### src/rtl/cg_rr_dispatcher_pkg.sv
`default_nettype none
// ============================================================================
// Module   : cg_rr_dispatcher_pkg
// Brief    : Shared types and helpers for the round-robin index dispatcher.
// Revision : 1.0 - initial release
// ============================================================================
package cg_rr_dispatcher_pkg;

    localparam int c_MAX_WIDTH = 256;

    typedef enum logic [0:0] {
        IDLE  = 1'b0,
        OFFER = 1'b1
    } out_state_e;

    function automatic int idx_width(input int width);
        return (width <= 1) ? 1 : $clog2(width);
    endfunction

    // Result is c_MAX_WIDTH wide; callers slice down to their own source count.
    function automatic logic [c_MAX_WIDTH-1:0] onehot(input int idx, input int width);
        logic [c_MAX_WIDTH-1:0] v;
        v = '0;
        if ((idx >= 0) && (idx < width)) begin
            v = c_MAX_WIDTH'(1) << idx;
        end
        return v;
    endfunction

endpackage
`default_nettype wire

### src/rtl/cg_priority_encoder.sv
`default_nettype none
// ============================================================================
// Module   : cg_priority_encoder
// Brief    : Lowest-set-index priority encoder with a found flag.
// Revision : 1.0 - initial release
// ============================================================================
module cg_priority_encoder #(
    parameter int BITS_WIDTH = 16,
    parameter int IDX_W      = 4
) (
    input  logic [BITS_WIDTH-1:0] i_bits,
    output logic [IDX_W-1:0]      o_index,
    output logic                  o_en
);

    // Scanning downward lets the lowest set bit overwrite the result last.
    always_comb begin
        o_index = '0;
        o_en    = 1'b0;
        for (int k = BITS_WIDTH - 1; k >= 0; k--) begin
            if (i_bits[k]) begin
                o_index = IDX_W'(k);
                o_en    = 1'b1;
            end
        end
    end

endmodule
`default_nettype wire

### src/rtl/cg_rr_dispatcher.sv
`default_nettype none
// ============================================================================
// Module   : cg_rr_dispatcher
// Brief    : Sticky request collector issuing source indices round-robin on a
//            registered valid/ready stream, with a saturating merge counter.
// Revision : 1.0 - initial release
// ============================================================================
module cg_rr_dispatcher
    import cg_rr_dispatcher_pkg::*;
#(
    parameter  int WIDTH = 16,
    parameter  int CNT_W = 8,
    localparam int IDX_W = idx_width(WIDTH)
) (
    input  logic             i_clk,
    input  logic             i_rst,
    input  logic [WIDTH-1:0] i_req,
    input  logic             i_ready,
    output logic             o_valid,
    output logic [IDX_W-1:0] o_index,
    output logic [WIDTH-1:0] o_pending,
    output logic [CNT_W-1:0] o_merge_cnt
);

    localparam logic [0:0] c_S_IDLE  = 1'(IDLE);
    localparam logic [0:0] c_S_OFFER = 1'(OFFER);
    localparam int         PC_W      = IDX_W + 1;
    localparam int         SUM_W     = ((CNT_W > PC_W) ? CNT_W : PC_W) + 1;

    logic [0:0]       r_state;
    logic [WIDTH-1:0] r_pending;
    logic [IDX_W-1:0] r_ptr;
    logic [IDX_W-1:0] r_index;
    logic [CNT_W-1:0] r_cnt;

    logic                   w_hs;
    logic [c_MAX_WIDTH-1:0] w_served_full;
    logic [WIDTH-1:0]       w_served;
    logic [WIDTH-1:0]       w_pend_next;
    logic [WIDTH-1:0]       w_merge_vec;
    logic [IDX_W-1:0]       w_ptr_next;
    logic [WIDTH-1:0]       w_mask;
    logic [PC_W-1:0]        w_merges;
    logic [SUM_W-1:0]       w_sum;
    logic [CNT_W-1:0]       w_cnt_next;
    logic [IDX_W-1:0]       w_idx_a;
    logic [IDX_W-1:0]       w_idx_b;
    logic                   w_en_a;
    logic                   w_en_b;
    logic [IDX_W-1:0]       w_sel;

    assign w_hs          = (r_state == c_S_OFFER) && i_ready;
    assign w_served_full = onehot(int'(r_index), WIDTH);
    assign w_served      = w_hs ? w_served_full[WIDTH-1:0] : '0;
    assign w_pend_next   = (r_pending & ~w_served) | i_req;
    assign w_merge_vec   = i_req & r_pending & ~w_served;

    assign w_ptr_next = !w_hs                        ? r_ptr :
                        (r_index == IDX_W'(WIDTH-1)) ? '0    :
                                                       r_index + IDX_W'(1);

    // Bits at or above the pointer; the wrap-around search uses the full vector.
    assign w_mask = ~((WIDTH'(1) << w_ptr_next) - WIDTH'(1));

    always_comb begin
        w_merges = '0;
        for (int k = 0; k < WIDTH; k++) begin
            w_merges = w_merges + PC_W'(w_merge_vec[k]);
        end
        w_sum      = SUM_W'(r_cnt) + SUM_W'(w_merges);
        w_cnt_next = (w_sum > SUM_W'({CNT_W{1'b1}})) ? {CNT_W{1'b1}} : w_sum[CNT_W-1:0];
    end

    cg_priority_encoder #(
        .BITS_WIDTH (WIDTH),
        .IDX_W      (IDX_W)
    ) u_enc_masked (
        .i_bits  (w_pend_next & w_mask),
        .o_index (w_idx_a),
        .o_en    (w_en_a)
    );

    cg_priority_encoder #(
        .BITS_WIDTH (WIDTH),
        .IDX_W      (IDX_W)
    ) u_enc_full (
        .i_bits  (w_pend_next),
        .o_index (w_idx_b),
        .o_en    (w_en_b)
    );

    assign w_sel = w_en_a ? w_idx_a : w_idx_b;

    always_ff @(posedge i_clk) begin
        if (i_rst) begin
            r_state   <= c_S_IDLE;
            r_pending <= '0;
            r_ptr     <= '0;
            r_index   <= '0;
            r_cnt     <= '0;
        end else begin
            r_pending <= w_pend_next;
            r_ptr     <= w_ptr_next;
            r_cnt     <= w_cnt_next;
            // An unaccepted offer stays frozen; otherwise reload from the selection.
            if ((r_state == c_S_IDLE) || w_hs) begin
                r_state <= w_en_b ? c_S_OFFER : c_S_IDLE;
                r_index <= w_sel;
            end
        end
    end

    assign o_valid     = (r_state == c_S_OFFER);
    assign o_index     = r_index;
    assign o_pending   = r_pending;
    assign o_merge_cnt = r_cnt;

endmodule
`default_nettype wire
### config.mk
export PLATFORM = asap7
export DESIGN_NAME = cg_rr_dispatcher
export DESIGN_NICKNAME = d
export VERILOG_FILES = /design/src/rtl/cg_rr_dispatcher_pkg.sv /design/src/rtl/cg_priority_encoder.sv /design/src/rtl/cg_rr_dispatcher.sv
export SDC_FILE = /design/constraint.sdc
export NUM_CORES = 1
export LEC_CHECK = 0
export BUFFER_PORTS_ARGS = -buffer_cell BUFx2_ASAP7_75t_R
export CAP_MARGIN = 10
export CORE_MARGIN = 1.5
export CORE_UTILIZATION = 45
export CORNER = WC
export DETAILED_ROUTE_END_ITERATION = 8
export PLACE_DENSITY = 0.77
export SLEW_MARGIN = 0
export SYNTH_ARGS = -nofsm -noshare
export SYNTH_HDL_FRONTEND = slang
export SYNTH_SLANG_ARGS = --single-unit
### constraint.sdc
# times in ps, capacitances in fF
create_clock -name i_clk -period 1096 [get_ports i_clk]
set_input_delay 54.8 -clock i_clk [delete_from_list [all_inputs] [get_ports i_clk]]
set_output_delay 54.8 -clock i_clk [all_outputs]
set_load 10 [all_outputs]
Word level (Yosys, flattened, before mapping)

Cells that the tools add are included.

Logic and storage cells: 107
Register bits after elaboration: 33

$lt $le $gt $ge: 1
Reduce and logical (&&, ||, !) cells: 2
Add/sub/neg operators: 18
Shift-type cells: 2
Bitwise operators: 8
Mux-type cells: 70
Eq/ne operators: 1

Operators by type and width:

| kind                                                                 | count |
|---|---|
| 4-bit two-way mux                                                    | 35 |
| 16-bit bitwise AND                                                   | 4 |
| 5-bit by 1-bit adder with 5-bit output                               | 11 |
| 1-bit two-way mux                                                    | 33 |
| 16-bit inverter                                                      | 2 |
| 1-bit by 4-bit << shifter with 16-bit output, first input constant   | 2 |
| 16-bit two-way mux                                                   | 1 |
| 16-bit OR                                                            | 1 |
| 16-bit by 2-bit subtractor with 16-bit output, second input constant | 1 |
| 8-bit by 5-bit adder with 9-bit output                               | 1 |
| 9-bit by 8-bit > comparator with 1-bit output, second input constant | 1 |
| 8-bit two-way mux                                                    | 1 |
| 4-bit by 1-bit adder with 5-bit output                               | 1 |
| 3-bit by 1-bit adder with 4-bit output                               | 1 |
| 4-bit by 1-bit adder with 4-bit output, second input constant        | 1 |
| 4-bit == test, second input constant                                 | 1 |
| 2-bit by 1-bit adder with 3-bit output                               | 1 |
| 1-bit by 1-bit adder with 2-bit output                               | 1 |
| 1-bit logical AND                                                    | 1 |
| 1-bit logical OR                                                     | 1 |
| 1-bit inverter                                                       | 1 |

Longest topological paths before layout

Gate-level depths: netlist of run 1.

Depth in word-level cells: 24
Gate-level depth with buffers: 22
Depth with buffers taken out: 20

Hierarchy

A second synthesis of run 1 with hierarchy kept.

Cell total of the unflattened synthesis: 378
Area total of the unflattened synthesis: 42.428 µm²

By module, submodules not included:

| module              | area each (µm²) | seq. area each (µm²) | instances | cells an instance |
|---|---|---|---|---|
| cg_rr_dispatcher    | 36.333          | 9.623                | 1         | 306 |
| cg_priority_encoder | 3.047           | 0.000                | 2         | 36 |

Least setup slack after synthesis of run 1

No wires, ideal clock.

Path type: flip-flop to flip-flop
Start: register r_index[2] (netlist: o_index[2])
End: register r_cnt[0] (netlist: o_merge_cnt[0])
Cell stages (with the launch flop): 20
Data arrival time: 1165.5 ps
Library setup time: 29.9 ps
Period minus slack after synthesis: 1195.4 ps
Path slack: -99.4 ps
Cells stage by stage: DFFHQNx1 -> INVx1 -> OR5x1 -> NAND3x1 -> FAx1 -> FAx1 -> INVx1 -> FAx1 -> INVx1 -> FAx1 -> FAx1 -> INVx1 -> MAJx2 -> MAJx2 -> OA21x2 -> OA21x2 -> OA22x2 -> OR4x1 -> BUFx2 -> AOI21x1

Longest elaborated chain between the ends: 22

RTL lines:

| item                                                 | line                       | RTL |
|---|---|---|
| start, declared                                      | cg_rr_dispatcher.sv:33     | `logic [IDX_W-1:0] r_index;` |
| start signal, assigned                               | cg_rr_dispatcher.sv:108    | `r_index <= w_sel;` |
| 1-bit by 4-bit << shifter with 16-bit output *       | cg_rr_dispatcher_pkg.sv:25 | `v = c_MAX_WIDTH'(1) << idx;` |
| 16-bit two-way mux *                                 | cg_rr_dispatcher.sv:54     | `assign w_served = w_hs ? w_served_full[WIDTH-1:0] : '0;` |
| 16-bit inverter *                                    | cg_rr_dispatcher.sv:56     | `assign w_merge_vec = i_req & r_pending & ~w_served;` |
| 16-bit bitwise AND *                                 | cg_rr_dispatcher.sv:56     |  |
| 1-bit by 1-bit adder with 2-bit output               | cg_rr_dispatcher.sv:68     | `w_merges = w_merges + PC_W'(w_merge_vec[k]);` |
| 2-bit by 1-bit adder with 3-bit output               | cg_rr_dispatcher.sv:68     |  |
| 3-bit by 1-bit adder with 4-bit output               | cg_rr_dispatcher.sv:68     |  |
| 4-bit by 1-bit adder with 5-bit output               | cg_rr_dispatcher.sv:68     |  |
| 5-bit by 1-bit adder with 5-bit output (10 in a row) | cg_rr_dispatcher.sv:68     |  |
| 5-bit by 1-bit adder with 5-bit output *             | cg_rr_dispatcher.sv:68     |  |
| 8-bit by 5-bit adder with 9-bit output *             | cg_rr_dispatcher.sv:70     | `w_sum = SUM_W'(r_cnt) + SUM_W'(w_merges);` |
| 9-bit by 8-bit > comparator with 1-bit output        | cg_rr_dispatcher.sv:71     | `w_cnt_next = (w_sum > SUM_W'({CNT_W{1'b1}})) ? {CNT_W{1'b1}} : w_sum[CNT_W-1:0];` |
| 8-bit two-way mux *                                  | cg_rr_dispatcher.sv:71     |  |
| end signal, assigned                                 | cg_rr_dispatcher.sv:104    | `r_cnt <= w_cnt_next;` |
| end, declared                                        | cg_rr_dispatcher.sv:34     | `logic [CNT_W-1:0] r_cnt;` |

Every way passes the cells marked *; elsewhere a longest branch is shown, timed or not.
A chain may end at the register's enable or synchronous reset.

Worst setup path after layout of run 1

Start: register r_state (netlist: o_valid)
End: register r_cnt[5] (netlist: o_merge_cnt[5])

Longest elaborated chain between the ends: 22

RTL lines:

| item                                                 | line                    | RTL |
|---|---|---|
| start, declared                                      | cg_rr_dispatcher.sv:30  | `logic [0:0] r_state;` |
| start signal, assigned                               | cg_rr_dispatcher.sv:96  | `r_state <= c_S_IDLE;` |
| start signal, assigned                               | cg_rr_dispatcher.sv:107 | `r_state <= w_en_b ? c_S_OFFER : c_S_IDLE;` |
| 1-bit logical AND *                                  | cg_rr_dispatcher.sv:52  | `assign w_hs = (r_state == c_S_OFFER) && i_ready;` |
| 16-bit two-way mux *                                 | cg_rr_dispatcher.sv:54  |  |
| 16-bit inverter *                                    | cg_rr_dispatcher.sv:56  |  |
| 16-bit bitwise AND *                                 | cg_rr_dispatcher.sv:56  |  |
| 1-bit by 1-bit adder with 2-bit output               | cg_rr_dispatcher.sv:68  |  |
| 2-bit by 1-bit adder with 3-bit output               | cg_rr_dispatcher.sv:68  |  |
| 3-bit by 1-bit adder with 4-bit output               | cg_rr_dispatcher.sv:68  |  |
| 4-bit by 1-bit adder with 5-bit output               | cg_rr_dispatcher.sv:68  |  |
| 5-bit by 1-bit adder with 5-bit output (10 in a row) | cg_rr_dispatcher.sv:68  |  |
| 5-bit by 1-bit adder with 5-bit output *             | cg_rr_dispatcher.sv:68  |  |
| 8-bit by 5-bit adder with 9-bit output *             | cg_rr_dispatcher.sv:70  |  |
| 9-bit by 8-bit > comparator with 1-bit output        | cg_rr_dispatcher.sv:71  |  |
| 8-bit two-way mux *                                  | cg_rr_dispatcher.sv:71  |  |

Marked as above.

==> results of run 1 <==
## synthesized netlist by cell type, drive strengths merged (5+ instances only)
cell	n	area (µm²)
AO21	31	2.712
AOI21	14	1.633
OR5	12	1.473
AO22	7	0.9331
INV	56	2.508
NAND2	15	1.312
OAI21	10	1.166
OA211	8	0.9331
OR2	8	0.7873
FA	12	2.449
BUF	23	1.925
NOR2	14	1.225
AND2	25	2.187
NAND3	5	0.8019
MAJ	5	0.6561
DFFHQN	33	9.623
OR3	12	1.050
OR4	12	1.239
AND3	14	1.225
XNOR2	9	1.443
OA21	14	1.429
## registers in the layout (all words and copies together), names as in the netlist
| name | flops |
|---|---|
| o_pending | 16 |
| o_index | 4 |
| r_ptr | 4 |
| o_merge_cnt | 8 |
| o_valid | 1 |
## report_power, final
part	total [µW]	switching (µW)	internal, µW
sequential	34.9	2.41	32.4
combinational	77.7	43.9	33.3
clock	19.2	9.95	9.20
## area by class of cell
cell class / count / area [µm²] / share of cell area
Clock buffer: 8 / 0.8019 / 0.01527
Sequential cell: 33 / 9.623 / 0.1832
Inverter: 56 / 2.566 / 0.04886
Tap cell: 72 / 2.100 / 0.03998
Timing Repair Buffer: 96 / 7.305 / 0.1391
Multi-Input combinational cell: 261 / 30.12 / 0.5736
## per-stage QoR
step | TNS, ps | area [µm²]
6_report | -305.8 | 52.52
3_3_place_gp | -265.0 | 50.29
5_1_grt | -621.7 | 52.52
2_1_floorplan | -188.8 | 44.28
4_1_cts | -423.4 | 52.14
3_5_place_dp | -490.1 | 50.29
## cell families (layout without fill, tap and decap cells)
group | after synthesis | count (layout) | share of synthesized area
and+or+nand+nor | 128 | 128 | 0.2887
AOI/OAI and AO/OA | 105 | 105 | 0.2815
buffers and inverters | 79 | 160 | 0.1007
DFF | 33 | 33 | 0.2185
adders and majority gates | 17 | 17 | 0.07053
xor gates and xnor gates | 11 | 11 | 0.04007
## timing repair
item                                   in CTS  in global routing
endpoints found under the hold margin       0                  0
pin swaps                                  19                 12
setup endpoints to repair                   8                  8
resized for setup                           2                  3
setup buffers                              13                  4
## path summary, 6_finish.rpt
kind                                                start  depth (start not counted)  slack, ps                        end
worst max-delay path                 o_valid$_SDFFE_PP0P_                         19        -41  o_merge_cnt[5]$_SDFF_PP0_
worst min-delay path                                i_rst                          2         33  o_merge_cnt[1]$_SDFF_PP0_
worst max register to register       o_valid$_SDFFE_PP0P_                         19        -41  o_merge_cnt[5]$_SDFF_PP0_
worst min register to register  o_merge_cnt[7]$_SDFF_PP0_                          1         86  o_merge_cnt[7]$_SDFF_PP0_
## worst reg2reg max path, stage delays in order (launching register included)
cell and delay, ps:
DFFHQNx1 112, OR2x6 53, OR5x2 80, AND3x2 38
FAx1 101, INVx1 32, FAx1 62, INVx1 30
FAx1 58, INVx1 28, FAx1 117, FAx1 48
INVx1 28, MAJx2 45, MAJx2 51, OA21x2 41
OA21x2 37, OA22x2 42, OR4x2 85, AOI21x1 26
## layer usage
layer	up-vias	GRT usage	share of wire
M5	0	0.01428	0.025
M7	-	0	0
M2	2039	0.1635	0.36
M1	1446	-	-
M3	244	0.1733	0.52
M4	30	0.02226	0.093
M6	0	0	0
## cell usage in the layout (no fill, tap or decap), types with 4 or more instances in the layout
cell type,count
INVx2,4
FAx1,12
OR5x1,7
AND2x2,25
AO22x1,6
MAJx2,5
INVx1,50
NOR3x1,4
OA211x2,8
OR3x1,12
AND3x1,13
DFFHQNx1,33
OR2x2,7
OR5x2,5
BUFx2,92
BUFx3,6
NAND2x1,13
OA21x2,14
AO21x1,31
NAND3x1,5
OAI21x1,10
AO221x1,4
AOI21x1,14
NOR2x1,14
XNOR2x2,9
OR4x1,10
==> results.sh, run 1 <==
export IMPL_drt_iter0_drc=100
export IMPL_yosysUniqueCellTypes=45
export IMPL_hpwl_um=873.5
export IMPL_fp_dieW_um=12.89
export IMPL_cts_tree="built"
export IMPL_syn_mean_instance_area_um2=0.1180
export IMPL_grt_start_max_net_pins=21
export IMPL_finalHoldViolCount=0
export IMPL_holdCritPathClass="input pin to register"
export IMPL_crit_slowest_cell="FAx1"
export IMPL_dpl_cell_count=501
export IMPL_n_antenna_cell=0
export IMPL_path_clk_slew_ps=51
export IMPL_dp_slack_ps=-65.00
export IMPL_vdd_ir_drop_worst_v=0.001297
export IMPL_finalCriticalPeriod_ps=1137
export IMPL_htreeDepth=2
export IMPL_fin_skew_ps=8.550
export IMPL_initial_core_util=0.4609
export IMPL_cp_top_family="adder cells"
export IMPL_worst_path_largest_cell_delay_ps=116
export IMPL_crit_buf_inv=4
export IMPL_finalSetupViolations=8
export IMPL_cts_max_path_buffers=2
export IMPL_place_congestion=0.5797
export IMPL_crit_chain="OR2x6, OR5x2, AND3x2, FAx1, INVx1, FAx1, INVx1, FAx1, INVx1, FAx1, FAx1, INVx1, MAJx2, MAJx2, OA21x2, OA21x2, OA22x2, OR4x2, AOI21x1"
export IMPL_clock_latency_ps=79
export IMPL_syn_instance_count=373
export IMPL_wl_um=1099
export IMPL_grt_overflow=0
export IMPL_drc_errors=0
export IMPL_wl_m3_um=575
export IMPL_end_kind="register"
export IMPL_outcome="complete, but fails checks"
export IMPL_crit_top_cell="FAx1"
export IMPL_async_flop_share=0
export IMPL_power_density_mw_per_mm2=2509
export IMPL_fin_crit_sh=1.038
export IMPL_holdWs_ps=33.49
export IMPL_die_h_um=12.89
export IMPL_avgRoutedWirePerCell_um=2.089
export IMPL_cap_violations=0
export IMPL_die_area_um2=166.2
export IMPL_startpoint_type="register"
export IMPL_grt_pass1_vias=3474
export IMPL_wirelength_m2_um=393
export IMPL_grt_pass1_wl_um=1670
export IMPL_port_buffers=47
export IMPL_fin_ws_ps=-41.18
export IMPL_synthFlopType="DFFHQNx1"
export IMPL_cts_buffers=5
export IMPL_cts_sinks=33
export IMPL_ys_seq_elements=33
export IMPL_drive_above_1_share=0.4449
export IMPL_ant_nets=0
export IMPL_worstPathArrival_ps=1190
export IMPL_slew_headroom=0.3064
export IMPL_violations="negative setup slack"
export IMPL_rsz0062_at_grt="true"
export IMPL_synth_seq_area_share=0.2185
export IMPL_num_vias=3759
export IMPL_worstMarginPinSlew_ps=222.0
export IMPL_m4_length_um=102
export IMPL_drt_pass1_iter_count=4
export IMPL_drt_vias_per_instance=7.146
export IMPL_area_growth_pct=19.27
export IMPL_fillers=515
export IMPL_required_ps=1149
export IMPL_synth_net_count=404
export IMPL_io_pin_count=48
export IMPL_fmax_ghz=0.8794
export IMPL_fin_nets=484
export IMPL_worstSetupPathType="register to register"
export IMPL_synth_warnings=1
export IMPL_drv_slew=0
export IMPL_syn_area_um2=44.03
export IMPL_final_cell_count_no_fill=526
export IMPL_track_usage=0.07780
export IMPL_postCtsHoldBufs=0
export IMPL_fin_util=0.5498
export IMPL_leakage_uw=0.5984
export IMPL_cts_root_buf="BUFx2"
export IMPL_core_um2=95.53
export IMPL_rows=36
export IMPL_p_total_uw=131.8
export IMPL_cp_max_fo=6
Power figures use the tool's default switching activity.
==> run 2, diff against run 1 <==
- SYNTH_HIERARCHICAL: unset -> 1
- SYNTH_MINIMUM_KEEP_SIZE: unset -> 0
==> run 2 against run 1 <==
The run now ends clean. Synthesized area is 3.6% lower. Flip-flop and latch count stayed put. Register-to-register slack better by 92 ps. Sequential share of layout area is 1.8 points higher. Highest routed layer unchanged.
==> results.sh, run 2 <==
export IMPL_layout_common_cells="BUFx2 (67), INVx1 (65), AND2x2 (39)"
export IMPL_dpl_cell_count=478
export IMPL_syn_mean_instance_area_um2=0.1122
export IMPL_largest_reg_flops=16
export IMPL_multiInputGateArea_um2=27.47
export IMPL_ant_nets=0
export IMPL_wl_um=927
export IMPL_yosys_area_top_type="DFFHQNx1"
export IMPL_cap_violations=0
export IMPL_leakage_uw=0.5549
export IMPL_fillers=463
export IMPL_r2r_slack_ps=51
export IMPL_fp_dieW_um=12.71
export IMPL_required_ps=1174
export IMPL_synth_commonest_cells="INVx1 (66), AND2x2 (39), DFFHQNx1 (33)"
export IMPL_track_usage=0.06932
export IMPL_crit_buf_inv=6
export IMPL_area_growth_pct=12.85
export IMPL_layout_commonest_cell="BUFx2"
export IMPL_cts_buffers=5
export IMPL_hpwl_um=757.7
export IMPL_startpoint_type="register"
export IMPL_combPwrFrac=0.569
export IMPL_cp_top_family="adder cells"
export IMPL_worst_path_largest_cell_delay_ps=95
export IMPL_holdWs_ps=15.80
export IMPL_path_clk_slew_ps=57
export IMPL_min_path_cells=2
export IMPL_hold_end="o_index[0]$_SDFFE_PP0P_"
export IMPL_grt_overflow=0
export IMPL_cts_sinks=33
export IMPL_finalSetupViolations=0
export IMPL_cts_tree="built"
export IMPL_fin_skew_ps=9.058
export IMPL_p_switching_uw=57.11
export IMPL_crit_top_cell="FAx1"
export IMPL_netSwitchingFraction=0.4191
export IMPL_initial_core_util=0.4645
export IMPL_power_density_mw_per_mm2=2846
export IMPL_holdCritPathClass="input pin to register"
export IMPL_r2r_end="o_merge_cnt[4]$_SDFF_PP0_"
export IMPL_n_antenna_cell=0
export IMPL_synth_seq_area_share=0.2268
export IMPL_tns_ps=0
export IMPL_rows=35
export IMPL_worstPathArrival_ps=1123
export IMPL_crit_slowest_cell="FAx1"
export IMPL_avgRoutedWirePerCell_um=1.888
export IMPL_clock_latency_ps=81
export IMPL_p_int_uw=78.60
export IMPL_clock_power_share=0.169
export IMPL_yosysUniqueCellTypes=37
export IMPL_outcome="finished, final reports clean"
export IMPL_r2r_start="o_index[2]$_SDFFE_PP0P_"
export IMPL_ys_seq_elements=33
export IMPL_cts_max_path_buffers=2
export IMPL_crit_chain="BUFx2, INVx2, AND4x2, AOI21x1, AND2x2, FAx1, INVx1, FAx1, INVx1, FAx1, INVx1, FAx1, FAx1, INVx1, FAx1, OR2x2, AND2x2, AOI22x1, AO33x2, AO22x2"
export IMPL_num_vias=3361
export IMPL_syn_area_um2=42.43
export IMPL_end_kind="register"
export IMPL_drt_iter0_drc=52
export IMPL_synth_net_count=409
export IMPL_synthMostInstantiatedCell="INVx1"
export IMPL_finalCriticalPeriod_ps=1045
export IMPL_place_congestion=0.5540
export IMPL_finalHoldViolCount=0
export IMPL_core_um2=91.34
export IMPL_syn_instance_count=378
export IMPL_fin_crit_sh=0.9534
export IMPL_port_buffers=47
export IMPL_die_h_um=12.71
export IMPL_synth_warnings=34
export IMPL_synth_top_area_frac=0.2268
export IMPL_regArea_um2=9.623
export IMPL_synthFlopType="DFFHQNx1"
export IMPL_hold_start="i_rst"
export IMPL_die_area_um2=161.5
export IMPL_worstSetupPathType="register to register"
export IMPL_drv_slew=0
export IMPL_io_pin_count=48
export IMPL_grt_start_max_net_pins=26
export IMPL_worstMarginPinSlew_ps=238.9
export IMPL_grt_pass1_vias=3158
export IMPL_cp_max_fo=4
export IMPL_drc_errors=0
export IMPL_seqPwrFrac=0.263
export IMPL_drive_above_1_share=0.4608
export IMPL_final_cell_count_no_fill=491
export IMPL_fmax_ghz=0.9570
export IMPL_p_total_uw=136.3
export IMPL_synth_area_leaders="DFFHQNx1 (23%), AND2x2 (8.0%), INVx1 (6.8%)"
export IMPL_slew_headroom=0.2533
export IMPL_cts_root_buf="BUFx2"
export IMPL_grt_pass1_wl_um=1480
export IMPL_fin_nets=451
export IMPL_async_flop_share=0
export IMPL_drt_pass1_iter_count=3
export IMPL_vdd_ir_drop_worst_v=0.001437
export IMPL_drt_vias_per_instance=6.845
export IMPL_reg2reg_depth=20
export IMPL_htreeDepth=2
export IMPL_fin_util=0.5242
[run 2: power by group through the flow]
stage / combinational, µW / clock, µW / sequential (µW)
floorplan: 68.5 / 0 / 36.6
global placement: 75.7 / 0 / 36.9
detailed placement: 76.4 / 0 / 36.9
CTS: 76.6 / 23.0 / 35.8
global route: 81.1 / 23.8 / 36.1
finish: 77.5 / 23.0 / 35.8
[run 2: final cells by class]
type / instances / share of cell area
Clock buffer: 7 / 0.01918
Clock inverter: 1 / 0.001523
Inverter: 70 / 0.06577
Multi-Input combinational cell: 247 / 0.5737
Sequential cell: 33 / 0.2010
Tap cell: 70 / 0.04263
Timing Repair Buffer: 63 / 0.09622
[run 2: worst max-delay path by stage]
stage,endpoint,start,slack [ps],depth (start not counted)
after floorplan,o_merge_cnt[4]$_SDFF_PP0_,o_valid$_SDFFE_PP0P_,37,18
after global placement,o_merge_cnt[4]$_SDFF_PP0_,o_valid$_SDFFE_PP0P_,32,18
after detailed placement,o_merge_cnt[4]$_SDFF_PP0_,o_valid$_SDFFE_PP0P_,10,18
after CTS,o_merge_cnt[4]$_SDFF_PP0_,o_valid$_SDFFE_PP0P_,0.9,18
after global routing,o_merge_cnt[4]$_SDFF_PP0_,o_index[2]$_SDFFE_PP0P_,-4,20
final,o_merge_cnt[4]$_SDFF_PP0_,o_index[2]$_SDFFE_PP0P_,51,20
[run 2: what timing repair did]
action / CTS / global route
hold buffers: 0 / 0
endpoints found under the setup margin: 0 / 2
gates resized for setup: 0 / 4
setup buffers: 0 / 5
[run 2: kinds of logic after synthesis]
logic type,share of synthesized area
compound gates,0.2605
flops,0.2268
xor+xnor,0.03024
buf+inv,0.1289
fa+ha+maj,0.06082
simple gates,0.2928
[run 2: metrics by stage]
stage	instance area (µm²)	setup WS, ps
final	47.88	51.07
after global placement	46.38	31.84
after global routing	47.88	-4.320
after detailed placement	46.38	9.656
after floorplan	42.44	37.01
after CTS	47.37	0.9190
[run 2: worst reg2reg max path: cells and delay by family, from the launching register on]
kind	cells	stage delay, ps
DFF	1	91
AOI/OAI and AO/OA	4	149
and+or+nand+nor	4	193
adders and majority gates	6	415
buffers and inverters	6	194
[run 2: routing by layer]
| metal | routed length (µm) | track usage |
|---|---|---|
| M2 | 309 | 0.1414 |
| M3 | 493 | 0.1556 |
| M4 | 86 | 0.01361 |
| M5 | 38 | 0.02299 |
| M6 | 0 | 0 |
| M7 | 0 | 0 |
==> run 3, diff against run 2 <==
- PLACE_DENSITY: 0.77 -> 0.7
==> run 3 against run 2 <==
Core utilization is 0.83 points lower. Via count is 2.1% lower. Sequential power hardly changed. Hold slack better by 5.2 ps. Critical endpoint unchanged. Sequential share of layout area is 0.32 points higher. Global-route usage hardly changed. Critical path depth stayed put. Flip-flop and latch count stayed put. Critical path type unchanged. Combinational power is 2% lower. Cell area is 1.6% lower. First-iteration DRC count is 27% higher. Register-to-register slack worse by 13 ps.
==> results.sh, run 3 (same netlist as run 2, synthesis figures left out) <==
export IMPL_outcome="finished, final reports clean"
export IMPL_slew_headroom=0.2733
export IMPL_finalSetupViolations=0
export IMPL_fin_skew_ps=8.373
export IMPL_path_clk_slew_ps=47
export IMPL_crit_slowest_cell="FAx1"
export IMPL_clock_latency_ps=79
export IMPL_fin_ws_ps=37.91
export IMPL_grt_pass1_vias=3067
export IMPL_tns_ps=0
export IMPL_power_density_mw_per_mm2=2712
export IMPL_cts_buffers=5
export IMPL_cts_tree="built"
export IMPL_startpoint_type="register"
export IMPL_hold_start="i_rst"
export IMPL_drive_above_1_share=0.4543
export IMPL_crit_buf_inv=5
export IMPL_fmax_ghz=0.9451
export IMPL_crit_chain="BUFx2, NOR2x1, AND3x2, AOI21x1, AND2x2, FAx1, INVx1, FAx1, INVx1, FAx1, INVx1, FAx1, FAx1, INVx1, FAx1, OR2x2, AND2x2, AOI22x1, AO33x2, AO22x2"
export IMPL_fin_nets=448
export IMPL_wl_um=917
export IMPL_place_congestion=0.5735
export IMPL_largest_reg_flops=16
export IMPL_cts_root_buf="BUFx2"
export IMPL_ant_nets=0
export IMPL_postCtsHoldBufs=0
export IMPL_required_ps=1170
export IMPL_die_h_um=12.71
export IMPL_worstMarginPinSlew_ps=232.6
export IMPL_fp_dieW_um=12.71
export IMPL_rsz0062_at_grt="false"
export IMPL_num_vias=3292
export IMPL_finalHoldViolCount=0
export IMPL_crit_top_cell="FAx1"
export IMPL_worstSetupPathType="register to register"
export IMPL_end_kind="register"
export IMPL_cp_top_family="adder cells"
export IMPL_cap_violations=0
export IMPL_worstPathArrival_ps=1132
export IMPL_vdd_ir_drop_worst_v=0.001016
export IMPL_n_antenna_cell=0
export IMPL_finalCriticalPeriod_ps=1058
export IMPL_area_growth_pct=11.06
export IMPL_drv_slew=0
export IMPL_port_buffers=47
export IMPL_cts_max_path_buffers=2
export IMPL_drt_iter0_drc=66
export IMPL_track_usage=0.06969
export IMPL_grt_overflow=0
export IMPL_startpoint="o_valid$_SDFFE_PP0P_"
export IMPL_layout_common_cells="INVx1 (65), BUFx2 (65), AND2x2 (39)"
export IMPL_fin_crit_sh=0.9654
export IMPL_htreeDepth=2
export IMPL_leakage_uw=0.5381
export IMPL_worst_path_largest_cell_delay_ps=113
export IMPL_drc_errors=0
export IMPL_hpwl_um=758.3
export IMPL_grt_start_max_net_pins=26
export IMPL_die_area_um2=161.5
export IMPL_dp_slack_ps=3.831
export IMPL_initial_core_util=0.4645
export IMPL_avgRoutedWirePerCell_um=1.887
export IMPL_drt_vias_per_instance=6.774
export IMPL_drt_pass1_iter_count=4
export IMPL_cp_max_fo=4
export IMPL_holdCritPathClass="input pin to register"
export IMPL_io_pin_count=48
export IMPL_core_um2=91.34
export IMPL_cts_sinks=33
export IMPL_rows=35
export IMPL_r2r_start="o_valid$_SDFFE_PP0P_"
export IMPL_grt_pass1_wl_um=1471
-- run 3: power by group --
part,total (µW),switching (µW),internal (µW)
clock network,15.8,9.16,6.64
logic,76.2,42.6,33.2
registers,35.8,3.37,32.3
-- run 3: cell type report --
class | instances | area, µm²
Clock buffer | 6 | 0.5686
Sequential cell | 33 | 9.623
Tap cell | 70 | 2.041
Timing Repair Buffer | 60 | 4.374
Inverter | 70 | 3.149
Multi-Input combinational cell | 247 | 27.37
Fill cell | 530 | 44.22
-- run 3: per-stage QoR --
| stage | area, µm² | power [µW] | cells | hold slack (ps) | util |
|---|---|---|---|---|---|
| 5_1_grt | 47.12 | 132.2 | 486 | 20.16 | 0.5159 |
| 4_1_cts | 47.02 | 128.1 | 485 | 20.57 | 0.5148 |
| 3_3_place_gp | 46.38 | 112.5 | 478 | 114.6 | 0.5077 |
| 2_1_floorplan | 42.44 | 105.1 | 378 | 92.26 | - |
| 3_5_place_dp | 46.38 | 113.0 | 478 | 112.9 | 0.5077 |
| 6_report | 47.12 | 127.8 | 486 | 20.95 | 0.5159 |
-- run 3: path summary, 6_finish.rpt --
kind | to | slack (ps) | depth (start not counted)
max | o_merge_cnt[4]$_SDFF_PP0_ | 38 | 20
min | o_index[1]$_SDFFE_PP0P_ | 21 | 2
max reg2reg | o_merge_cnt[4]$_SDFF_PP0_ | 38 | 20
min reg2reg | o_merge_cnt[5]$_SDFF_PP0_ | 112 | 2
-- run 3: per-layer routing --
metal | share of wire | GRT usage | vias to the layer above | routed length (µm)
M7 | 0 | 0 | - | 0
M6 | 0.0011 | 0 | 0 | 1
M5 | 0.039 | 0.02224 | 3 | 36
M4 | 0.077 | 0.01434 | 39 | 71
M3 | 0.51 | 0.1470 | 190 | 465
M2 | 0.37 | 0.1536 | 1767 | 343
M1 | - | - | 1293 | -
-- run 3: timing repair --
action	4_1_cts	5_1_grt
pin swaps	1	4
endpoints found under the hold margin	0	0
setup buffers	1	1
gates resized for setup	0	2
endpoints found under the setup margin	1	1
